## config.mk

```make
export PLATFORM = asap7
export DESIGN_NAME = serial_tx_engine
export DESIGN_NICKNAME = d
export VERILOG_FILES = /design/src/rtl/serial_tx_pkg.sv /design/src/rtl/tx_baud_gen.sv /design/src/rtl/serial_tx_engine.sv
export SDC_FILE = /design/constraint.sdc
export NUM_CORES = 1
export LEC_CHECK = 0
export BUFFER_PORTS_ARGS = -buffer_cell BUFx4_ASAP7_75t_R
export CAP_MARGIN = 10
export CORE_ASPECT_RATIO = 0.8
export CORE_MARGIN = 1
export CORE_UTILIZATION = 30
export CORNER = WC
export CTS_BUF_LIST = BUFx4_ASAP7_75t_R BUFx8_ASAP7_75t_R
export CTS_CLUSTER_SIZE = 8
export DETAILED_ROUTE_END_ITERATION = 8
export SLEW_MARGIN = 5
export SYNTH_ARGS = -nofsm -noshare
export SYNTH_HDL_FRONTEND = slang
export SYNTH_HIERARCHICAL = 1
export SYNTH_MINIMUM_KEEP_SIZE = 0
export SYNTH_SLANG_ARGS = --single-unit
```

## constraint.sdc

```tcl
# times in ps, capacitances in fF
create_clock -name Clk -period 675 [get_ports Clk]
set_clock_uncertainty 10 [all_clocks]
set_input_delay 67.5 -clock Clk [delete_from_list [all_inputs] [get_ports Clk]]
set_output_delay 67.5 -clock Clk [all_outputs]
set_load 5 [all_outputs]
```

## src/rtl/serial_tx_pkg.sv

```systemverilog
// Shared types and helpers for the serial transmit engine.
package serial_tx_pkg;

    typedef enum logic [1:0] {
        IDLE  = 2'd0,
        SHIFT = 2'd1,
        DONE  = 2'd2
    } tx_state_t;

    function automatic int unsigned calc_beats(input int unsigned data_w,
                                               input int unsigned lanes);
        return data_w / lanes;
    endfunction

endpackage

```

## src/rtl/tx_baud_gen.sv

```systemverilog
// Beat-enable divider: counts 0..CLK_DIV-1 while running, ticks on the wrap.
module tx_baud_gen #(
    parameter int unsigned CLK_DIV = 4
) (
    input  logic i_clk,
    input  logic i_rst_n,
    input  logic i_clear,
    input  logic i_run,
    output logic o_tick
);

    localparam int unsigned CNT_W = (CLK_DIV > 1) ? $clog2(CLK_DIV) : 1;
    localparam logic [CNT_W-1:0] LAST = CNT_W'(CLK_DIV - 1);

    logic [CNT_W-1:0] r_cnt;
    logic             w_wrap;

    assign w_wrap = (r_cnt == LAST);
    assign o_tick = i_run && w_wrap;

    always_ff @(posedge i_clk or negedge i_rst_n) begin
        if (!i_rst_n) begin
            r_cnt <= '0;
        end else if (i_clear) begin
            r_cnt <= '0;
        end else if (i_run) begin
            r_cnt <= w_wrap ? '0 : r_cnt + CNT_W'(1);
        end
    end

endmodule

```

## src/rtl/serial_tx_engine.sv

```systemverilog
// Double-buffered serial transmitter: holding register feeds a shift register
// that emits LANES bits per beat at a CLK_DIV-divided rate.
module serial_tx_engine
    import serial_tx_pkg::*;
#(
    parameter int unsigned DATA_W    = 32,
    parameter int unsigned LANES     = 1,
    parameter int unsigned CLK_DIV   = 4,
    parameter bit          MSB_FIRST = 1'b0
) (
    input  logic              Clk,
    input  logic              Reset,
    input  logic [DATA_W-1:0] DataIn,
    input  logic              SampleData,
    input  logic              StartTx,
    input  logic              Abort,
    output logic              HoldFull,
    output logic              Overrun,
    output logic [LANES-1:0]  DataOut,
    output logic              BeatValid,
    output logic              TxBusy,
    output logic              TxDone
);

    localparam int unsigned BEATS = calc_beats(DATA_W, LANES);
    localparam int unsigned BW    = $clog2(BEATS + 1);

    tx_state_t         r_state, w_state_nxt;
    logic [DATA_W-1:0] r_hold, w_hold_nxt;
    logic              r_hold_full, w_hold_full_nxt;
    logic [DATA_W-1:0] r_shift, w_shift_nxt;
    logic [BW-1:0]     r_beat, w_beat_nxt;
    logic [LANES-1:0]  r_data_out, w_data_nxt;
    logic              r_beat_valid, w_valid_nxt;
    logic              r_busy, w_busy_nxt;
    logic              r_done, w_done_nxt;
    logic              r_overrun, w_overrun_nxt;
    logic              w_launch, w_abort, w_tick;

    function automatic logic [LANES-1:0] head(input logic [DATA_W-1:0] w);
        if (MSB_FIRST) return w[DATA_W-1 -: LANES];
        else           return w[LANES-1:0];
    endfunction

    function automatic logic [DATA_W-1:0] advance(input logic [DATA_W-1:0] w);
        if (MSB_FIRST) return w << LANES;
        else           return w >> LANES;
    endfunction

    tx_baud_gen #(.CLK_DIV(CLK_DIV)) u_baud (
        .i_clk   (Clk),
        .i_rst_n (Reset),
        .i_clear (w_launch || w_abort),
        .i_run   (r_state == SHIFT),
        .o_tick  (w_tick)
    );

    always_comb begin
        w_state_nxt     = r_state;
        w_shift_nxt     = r_shift;
        w_beat_nxt      = r_beat;
        w_data_nxt      = r_data_out;
        w_valid_nxt     = 1'b0;
        w_busy_nxt      = r_busy;
        w_done_nxt      = 1'b0;
        w_launch        = 1'b0;
        w_abort         = 1'b0;
        w_hold_nxt      = r_hold;
        w_hold_full_nxt = r_hold_full;
        w_overrun_nxt   = 1'b0;

        case (r_state)
            IDLE, DONE: begin
                if (r_hold_full && StartTx) begin
                    w_launch    = 1'b1;
                    w_state_nxt = SHIFT;
                    w_shift_nxt = advance(r_hold);
                    w_data_nxt  = head(r_hold);
                    w_beat_nxt  = BW'(1);
                    w_valid_nxt = 1'b1;
                    w_busy_nxt  = 1'b1;
                end else begin
                    w_state_nxt = IDLE;
                end
            end
            SHIFT: begin
                if (Abort) begin
                    w_abort     = 1'b1;
                    w_state_nxt = IDLE;
                    w_data_nxt  = '0;
                    w_busy_nxt  = 1'b0;
                    w_beat_nxt  = '0;
                end else if (w_tick) begin
                    // r_beat counts slices already presented; the final tick only closes the word
                    if (r_beat < BW'(BEATS)) begin
                        w_data_nxt  = head(r_shift);
                        w_shift_nxt = advance(r_shift);
                        w_beat_nxt  = r_beat + BW'(1);
                        w_valid_nxt = 1'b1;
                    end else begin
                        w_state_nxt = DONE;
                        w_done_nxt  = 1'b1;
                        w_busy_nxt  = 1'b0;
                        w_data_nxt  = '0;
                        w_beat_nxt  = '0;
                    end
                end
            end
            default: w_state_nxt = IDLE;
        endcase

        // A write into a full holding register is only legal when that word leaves this cycle
        if (SampleData) begin
            if (!r_hold_full || w_launch) begin
                w_hold_nxt      = DataIn;
                w_hold_full_nxt = 1'b1;
            end else begin
                w_overrun_nxt   = 1'b1;
            end
        end else if (w_launch) begin
            w_hold_full_nxt = 1'b0;
        end
    end

    always_ff @(posedge Clk or negedge Reset) begin
        if (!Reset) begin
            r_state      <= IDLE;
            r_hold       <= '0;
            r_hold_full  <= 1'b0;
            r_shift      <= '0;
            r_beat       <= '0;
            r_data_out   <= '0;
            r_beat_valid <= 1'b0;
            r_busy       <= 1'b0;
            r_done       <= 1'b0;
            r_overrun    <= 1'b0;
        end else begin
            r_state      <= w_state_nxt;
            r_hold       <= w_hold_nxt;
            r_hold_full  <= w_hold_full_nxt;
            r_shift      <= w_shift_nxt;
            r_beat       <= w_beat_nxt;
            r_data_out   <= w_data_nxt;
            r_beat_valid <= w_valid_nxt;
            r_busy       <= w_busy_nxt;
            r_done       <= w_done_nxt;
            r_overrun    <= w_overrun_nxt;
        end
    end

    assign HoldFull  = r_hold_full;
    assign Overrun   = r_overrun;
    assign DataOut   = r_data_out;
    assign BeatValid = r_beat_valid;
    assign TxBusy    = r_busy;
    assign TxDone    = r_done;

endmodule

```

==> reports/results.tsv, run 1 <==
stage	metric	value	unit
global_route	grt ovf	0	
routing	final wirelength	1050	um
placed_design	Port Buffers	42	
yosys	Seq/Total Area, Yosys	0.528	
global_route	first-pass GRT wire length	1730	um
finish	share of cells above drive strength 1	0.238	
yosys	yosys warns	33	
yosys	Yosys reg bits	79	
routing	Detail Route Antenna Nets	0	
sta	RSZ-0062 raised after global routing	false	
floorplan	row count	45	
global_route	largest net degree at the start of global routing	59	
critical_path	critical path class	reg2reg	
sta	total negative slack	0	ps
sta	Max Fclk	1730	MHz
floorplan	die boundary width	17.4	um
critical_path	crit end category	flop	
outcome	status	finished clean	
routing	DRT iter0 DRCs	65	
clock_network	Sink Count	79	
sta	final setup vio count	0	
critical_path	critical path startpoint category	flop	
clock_network	Clk pin slew, worst setup/hold paths	34	ps
floorplan	die height	14.3	um
global_route	number of global-route vias before repair	3511	
yosys	Syn Inst Count	367	
clock_network	Root Driver	BUFx4	
global_route	GRT Resource Usage Total	0.0529	
sta	Worst slew margin	0.302	
pwr	PwrDens	5430	nW/um2
finish	Fillers	886	
clock_network	clock latency on the worst-skew pair	93	ps
critical_path	worst r2r src	r_state[0]$_DFFE_PN0P_	
pwr	Pwr Total	374	uW
critical_path	Crit Path Max Fanout	32	
clock_network	CTS tree	built	
pwr	Worst VDD drop	0.00159	V
routing	WL/cell	1.73	um
hold_path	hold crit path type	in2reg	
critical_path	Reg2Reg Setup Slack	96	ps
pwr	Lkg Pwr	0.598	uW
sta	Period minus WS final	579	ps
routing	Residual DRC	0	
finish	antenna diode count	0	
floorplan	initial core utilization	0.304	
yosys	synthesized area	56.7	um2
placed_design	Post-DP HPWL	689	um
critical_path	CP Capture Point	r_beat[2]$_DFFE_PN0P_	
sta	final worst path period share	0.858	
critical_path	worst r2r dst	r_beat[2]$_DFFE_PN0P_	
routing	number of vias per cell	6.25	
yosys	syn avg cell area	0.155	um2
floorplan	Core ar.	186	um2
clock_network	post-CTS setup buffer count	0	
sta	final hold violation count	0	
floorplan	Ports	43	
clock_network	Clock Path Buffers	2	
run	max cap viols	0	
finish	Final nets	550	
critical_path	required time of the critical path	729	ps
critical_path	Worst Setup SP	r_state[0]$_DFFE_PN0P_	
sta	final-report max-slew violation count	0	
critical_path	worst r2r path cells	6	
clock_network	hold buffers post-CTS	12	
clock_network	post-CTS sizing	0	
placed_design	GP Congestion	0.539	
critical_path	CP Data Arrival Time	633	ps
floorplan	overall die area	248	um2
routing	drt pass-1 iters	4	
clock_network	CTS buffer count	9	
sta	Least-Margin Pin Slew	223	ps
yosys	count of different cell masters after synthesis	33	
clock_network	H-tree levels	3	
routing	routed via count	3791	
finish	Area Overhead vs Synth	21.5	%
==> routing by layer <==
metal	GRT usage	wire length (um)
M7	0	0
M6	0	0
M5	0.0146	25
M4	0.0219	88
M3	0.0910	467
M2	0.134	468
==> cells in the final DEF (no fill, tap or decap), drive strengths merged <==
master	instances
OAI21	32
AND4	5
XOR2	1
NAND2	2
INV	28
AND2	2
OA21	3
OA22	1
OAI22	1
TIEHI	79
AND5	2
AO221	1
NOR2	37
AOI22	1
OR2	3
AO32	1
BUF	97
DFFASRHQN	79
AOI21	2
AND3	35
OR3	34
NOR3	1
AO21	70
==> sequential cells by signal (all words and copies together), names as in the netlist <==
| signal | flops |
|---|---|
| r_beat | 6 |
| TxDone | 1 |
| BeatValid | 1 |
| TxBusy | 1 |
| r_hold | 32 |
| r_shift | 31 |
| HoldFull | 1 |
| DataOut | 1 |
| r_state | 2 |
| Overrun | 1 |
| u_baud/r_cnt | 2 |
==> power by group <==
part           switching (uW)  internal (uW)  total [uW]
combinational            64.8           70.4         136
clock                    35.9           30.0        65.9
sequential               24.6            148         173
total                     125            249         374
==> critical path: stages, from the launching register on <==
cell         delay (ps)
DFFASRHQNx1         138
INVx3                24
BUFx2               101
AND5x2               84
BUFx2                99
AND3x1               62
AO21x1               25
==> how the worst min path moves through the flow <==
stage	cells after the start	slack, ps	endpoint	from
after floorplan	0	29	BeatValid$_DFF_PN0_	Reset
after global placement	1	77	TxBusy$_DFFE_PN0P_	TxBusy$_DFFE_PN0P_
after detailed placement	1	76	TxBusy$_DFFE_PN0P_	TxBusy$_DFFE_PN0P_
after CTS	2	0.2	r_hold[26]$_DFFE_PN0P_	DataIn[26]
after global routing	3	10	r_state[1]$_DFFE_PN0P_	Abort
final	3	14	r_state[1]$_DFFE_PN0P_	Abort
==> kinds of logic after synthesis <==
group,synth area share
flops,0.528
xor+xnor,0.00283
simple gates,0.200
compound gates,0.196
other cells,0.00154
buf+inv,0.0720
==> through the flow <==
stage | instance area, um2 | util | cells | setup WS, ps | hold slack (ps)
after floorplan | 60.1 | - | 444 | 144 | 29.3
after global placement | 64.9 | 0.348 | 559 | 105 | 77.3
after detailed placement | 64.9 | 0.348 | 559 | 102 | 76.0
after CTS | 67.4 | 0.362 | 586 | 97.2 | 0.170
after global routing | 68.9 | 0.370 | 607 | 77.2 | 10.3
final | 68.9 | 0.370 | 607 | 95.6 | 14.5
==> synthesized netlist by cell type, drive strengths merged <==
cell       count  area share
BUF           27       0.051
AND5           2      0.0072
OA21           3      0.0054
AO221          1      0.0026
AND4           5      0.0093
OR2            3      0.0046
XOR2           1      0.0028
AOI21          2      0.0041
AND2           2      0.0031
INV           25       0.021
OAI22          1      0.0026
AND3          35       0.054
DFFASRHQN     79        0.53
NOR2          37       0.060
NOR3           1      0.0051
OA22           1      0.0026
OAI21         32       0.066
NAND2          2      0.0041
TIEHI          2      0.0015
AO32           1      0.0021
AO21          70        0.11
OR3           34       0.052
AOI22          1      0.0026
==> area by class of cell <==
| cell class | count | area, um2 | area share |
|---|---|---|---|
| multi-input combinational | 234 | 22.6 | 0.328 |
| clock buffer | 12 | 1.37 | 0.0199 |
| inverter | 25 | 1.20 | 0.0173 |
| tap | 90 | 2.62 | 0.0381 |
| tie | 79 | 3.46 | 0.0501 |
| timing repair buffer | 85 | 7.51 | 0.109 |
| clock inverter | 3 | 0.219 | 0.00317 |
| sequential | 79 | 29.9 | 0.435 |
Power figures use the tool's default switching activity.
==> inputs of run 2 (changes only) <==
- PLACE_DENSITY: unset -> 0.51
- REMOVE_ABC_BUFFERS: unset -> 1
==> run 2 against run 1 <==
Compared with the run above: sequential power about the same; wire length increased by 1.9%; global-route usage increased by 0.16 points; cell count is 0.16% lower; critical path depth stayed put; cell area is 0.13% higher; sequential cell count stayed put; utilization about the same; critical path type unchanged; largest cell class unchanged; power rose by 1.1%.
==> reports/results.tsv, run 2 (synthesis results as in run 1) <==
stage	metric	value	unit
outcome	status	finished clean	
sta	RSZ-0062 raised after global routing	false	
critical_path	crit end category	flop	
critical_path	Crit Path Max Fanout	32	
pwr	Int Pwr	255	uW
pwr	Worst VDD drop	0.00127	V
finish	Area Overhead vs Synth	21.7	%
critical_path	kind of cell adding the most delay to the critical path	buffers and inverters	
global_route	grt M4 use	0.0243	
critical_path	required time of the critical path	735	ps
sta	Worst slew margin	0.265	
sta	Max Fclk	1740	MHz
pwr	Clock power frac	0.187	
placed_design	Placed Cells	559	
clock_network	CTS buffer count	9	
pwr	Lkg Pwr	0.600	uW
floorplan	die height	14.3	um
global_route	GR Util M3	0.0942	
critical_path	worst r2r src	r_state[0]$_DFFE_PN0P_	
routing	routed via count	3823	
critical_path	most frequent CP cell	BUFx2	
critical_path	CP Data Arrival Time	635	ps
critical_path	slowest cell on the critical path	DFFASRHQNx1	
finish	Fillers	894	
clock_network	Clk pin slew, worst setup/hold paths	34	ps
finish	biggest regs	r_hold (32), r_shift (31), r_beat (6)	
sta	Period minus WS final	575	ps
critical_path	Crit path largest cell delay	138	ps
global_route	grt ovf	0	
pwr	Net Sw Power	123	uW
pwr	Pwr Total	378	uW
pwr	Switching Share	0.325	
finish	antenna diode count	0	
clock_network	clock latency on the worst-skew pair	94	ps
sta	final hold violation count	0	
clock_network	H-tree levels	3	
pwr	PwrDens	5480	nW/um2
routing	number of vias per cell	6.31	
floorplan	Ports	43	
critical_path	WP buf/inv	3	
floorplan	die boundary width	17.4	um
routing	final wirelength	1070	um
clock_network	post-CTS sizing	0	
floorplan	overall die area	248	um2
routing	Residual DRC	0	
placed_design	Port Buffers	42	
sta	final-report max-slew violation count	0	
hold_path	hold crit path type	in2async	
floorplan	Core ar.	186	um2
clock_network	Sink Count	79	
pwr	combinational power share	0.357	
global_route	largest net degree at the start of global routing	62	
placed_design	Post-DP HPWL	656	um
global_route	first-pass GRT wire length	1750	um
clock_network	Root Driver	BUFx4	
sta	final worst path period share	0.852	
sta	Least-Margin Pin Slew	235	ps
routing	DRT iter0 DRCs	143	
global_route	GRT busiest layer	M2	
global_route	number of global-route vias before repair	3595	
pwr	sequential share of power	0.457	
critical_path	worst-path cell chain	INVx3 > BUFx2 > AND5x2 > BUFx2 > AND3x1 > AO21x1	
critical_path	Worst Setup SP	r_state[0]$_DFFE_PN0P_	
floorplan	row count	45	
finish	max FFs per register	32	
routing	WL/cell	1.76	um
global_route	M2 Usage GRT	0.135	
routing	drt pass-1 iters	4	
critical_path	critical path class	reg2reg	
finish	Final nets	549	
critical_path	critical path startpoint category	flop	
finish	largest register by flop count	r_hold	
global_route	GRT Resource Usage Total	0.0546	
clock_network	post-CTS setup buffer count	0	
floorplan	initial core utilization	0.304	
run	max cap viols	0	
clock_network	Clock Path Buffers	2	
sta	final setup vio count	0	
finish	commonest cells after routing, fill and taps aside	DFFASRHQNx1, TIEHIx1, AO21x1	
clock_network	CTS tree	built	
finish	fin util	0.370	
sta	total negative slack	0	ps
routing	Detail Route Antenna Nets	0	
finish	share of cells above drive strength 1	0.236	
placed_design	GP Congestion	0.531	
finish	Cell Count, Final, Fillers Out	606	
-- run 2: final timing paths --
| path | to | slack, ps | depth (start not counted) |
|---|---|---|---|
| setup / recovery | r_beat[2]$_DFFE_PN0P_ | 100 | 6 |
| hold / removal | r_hold[4]$_DFFE_PN0P_ | 5 | 1 |
| setup reg to reg | r_beat[2]$_DFFE_PN0P_ | 100 | 6 |
| hold reg to reg | TxBusy$_DFFE_PN0P_ | 79 | 1 |
| max in group asynchronous | r_shift[20]$_DFFE_PN0P_ | 469 | 2 |
| min in group Clk | r_state[1]$_DFFE_PN0P_ | 14 | 3 |
-- run 2: power groups by stage --
stage               Combinational [uW]  Sequential, uW  Clock (uW)
floorplan                          113             171           0
global placement                   132             175           0
detailed placement                 133             175           0
CTS                                135             173        72.7
global route                       143             175        76.2
finish                             135             173        70.7
-- run 2: repair_timing --
action	4_1_cts	5_1_grt
hold endpoints to repair	19	13
hold buffers	19	13
endpoints found under the setup margin	0	0
-- run 2: layout make-up --
class | count | area (um2) | share of cell area
flip-flops and latches | 79 | 29.9 | 0.434
inverters | 25 | 1.20 | 0.0173
multi-input cells | 234 | 22.6 | 0.327
well taps | 90 | 2.62 | 0.0380
repair buffers | 84 | 7.44 | 0.108
clock buffers | 15 | 1.75 | 0.0254
tie cells | 79 | 3.46 | 0.0501
-- run 2: layer usage --
layer | vias to the layer above | wire (um)
M7 | - | 0
M6 | 0 | 0
M5 | 0 | 28
M4 | 26 | 88
M3 | 166 | 482
M2 | 2167 | 470
M1 | 1464 | -
-- run 2: per-stage QoR --
stage | worst slack (ps) | hold WS, ps | area, um2
after floorplan | -226 | 29.3 | 57.2
after global placement | 100 | 79.0 | 64.9
after detailed placement | 96.2 | 77.3 | 64.9
after CTS | 97.2 | 0.0602 | 68.1
after global routing | 77.0 | 7.19 | 69.0
final | 100 | 5.45 | 69.0
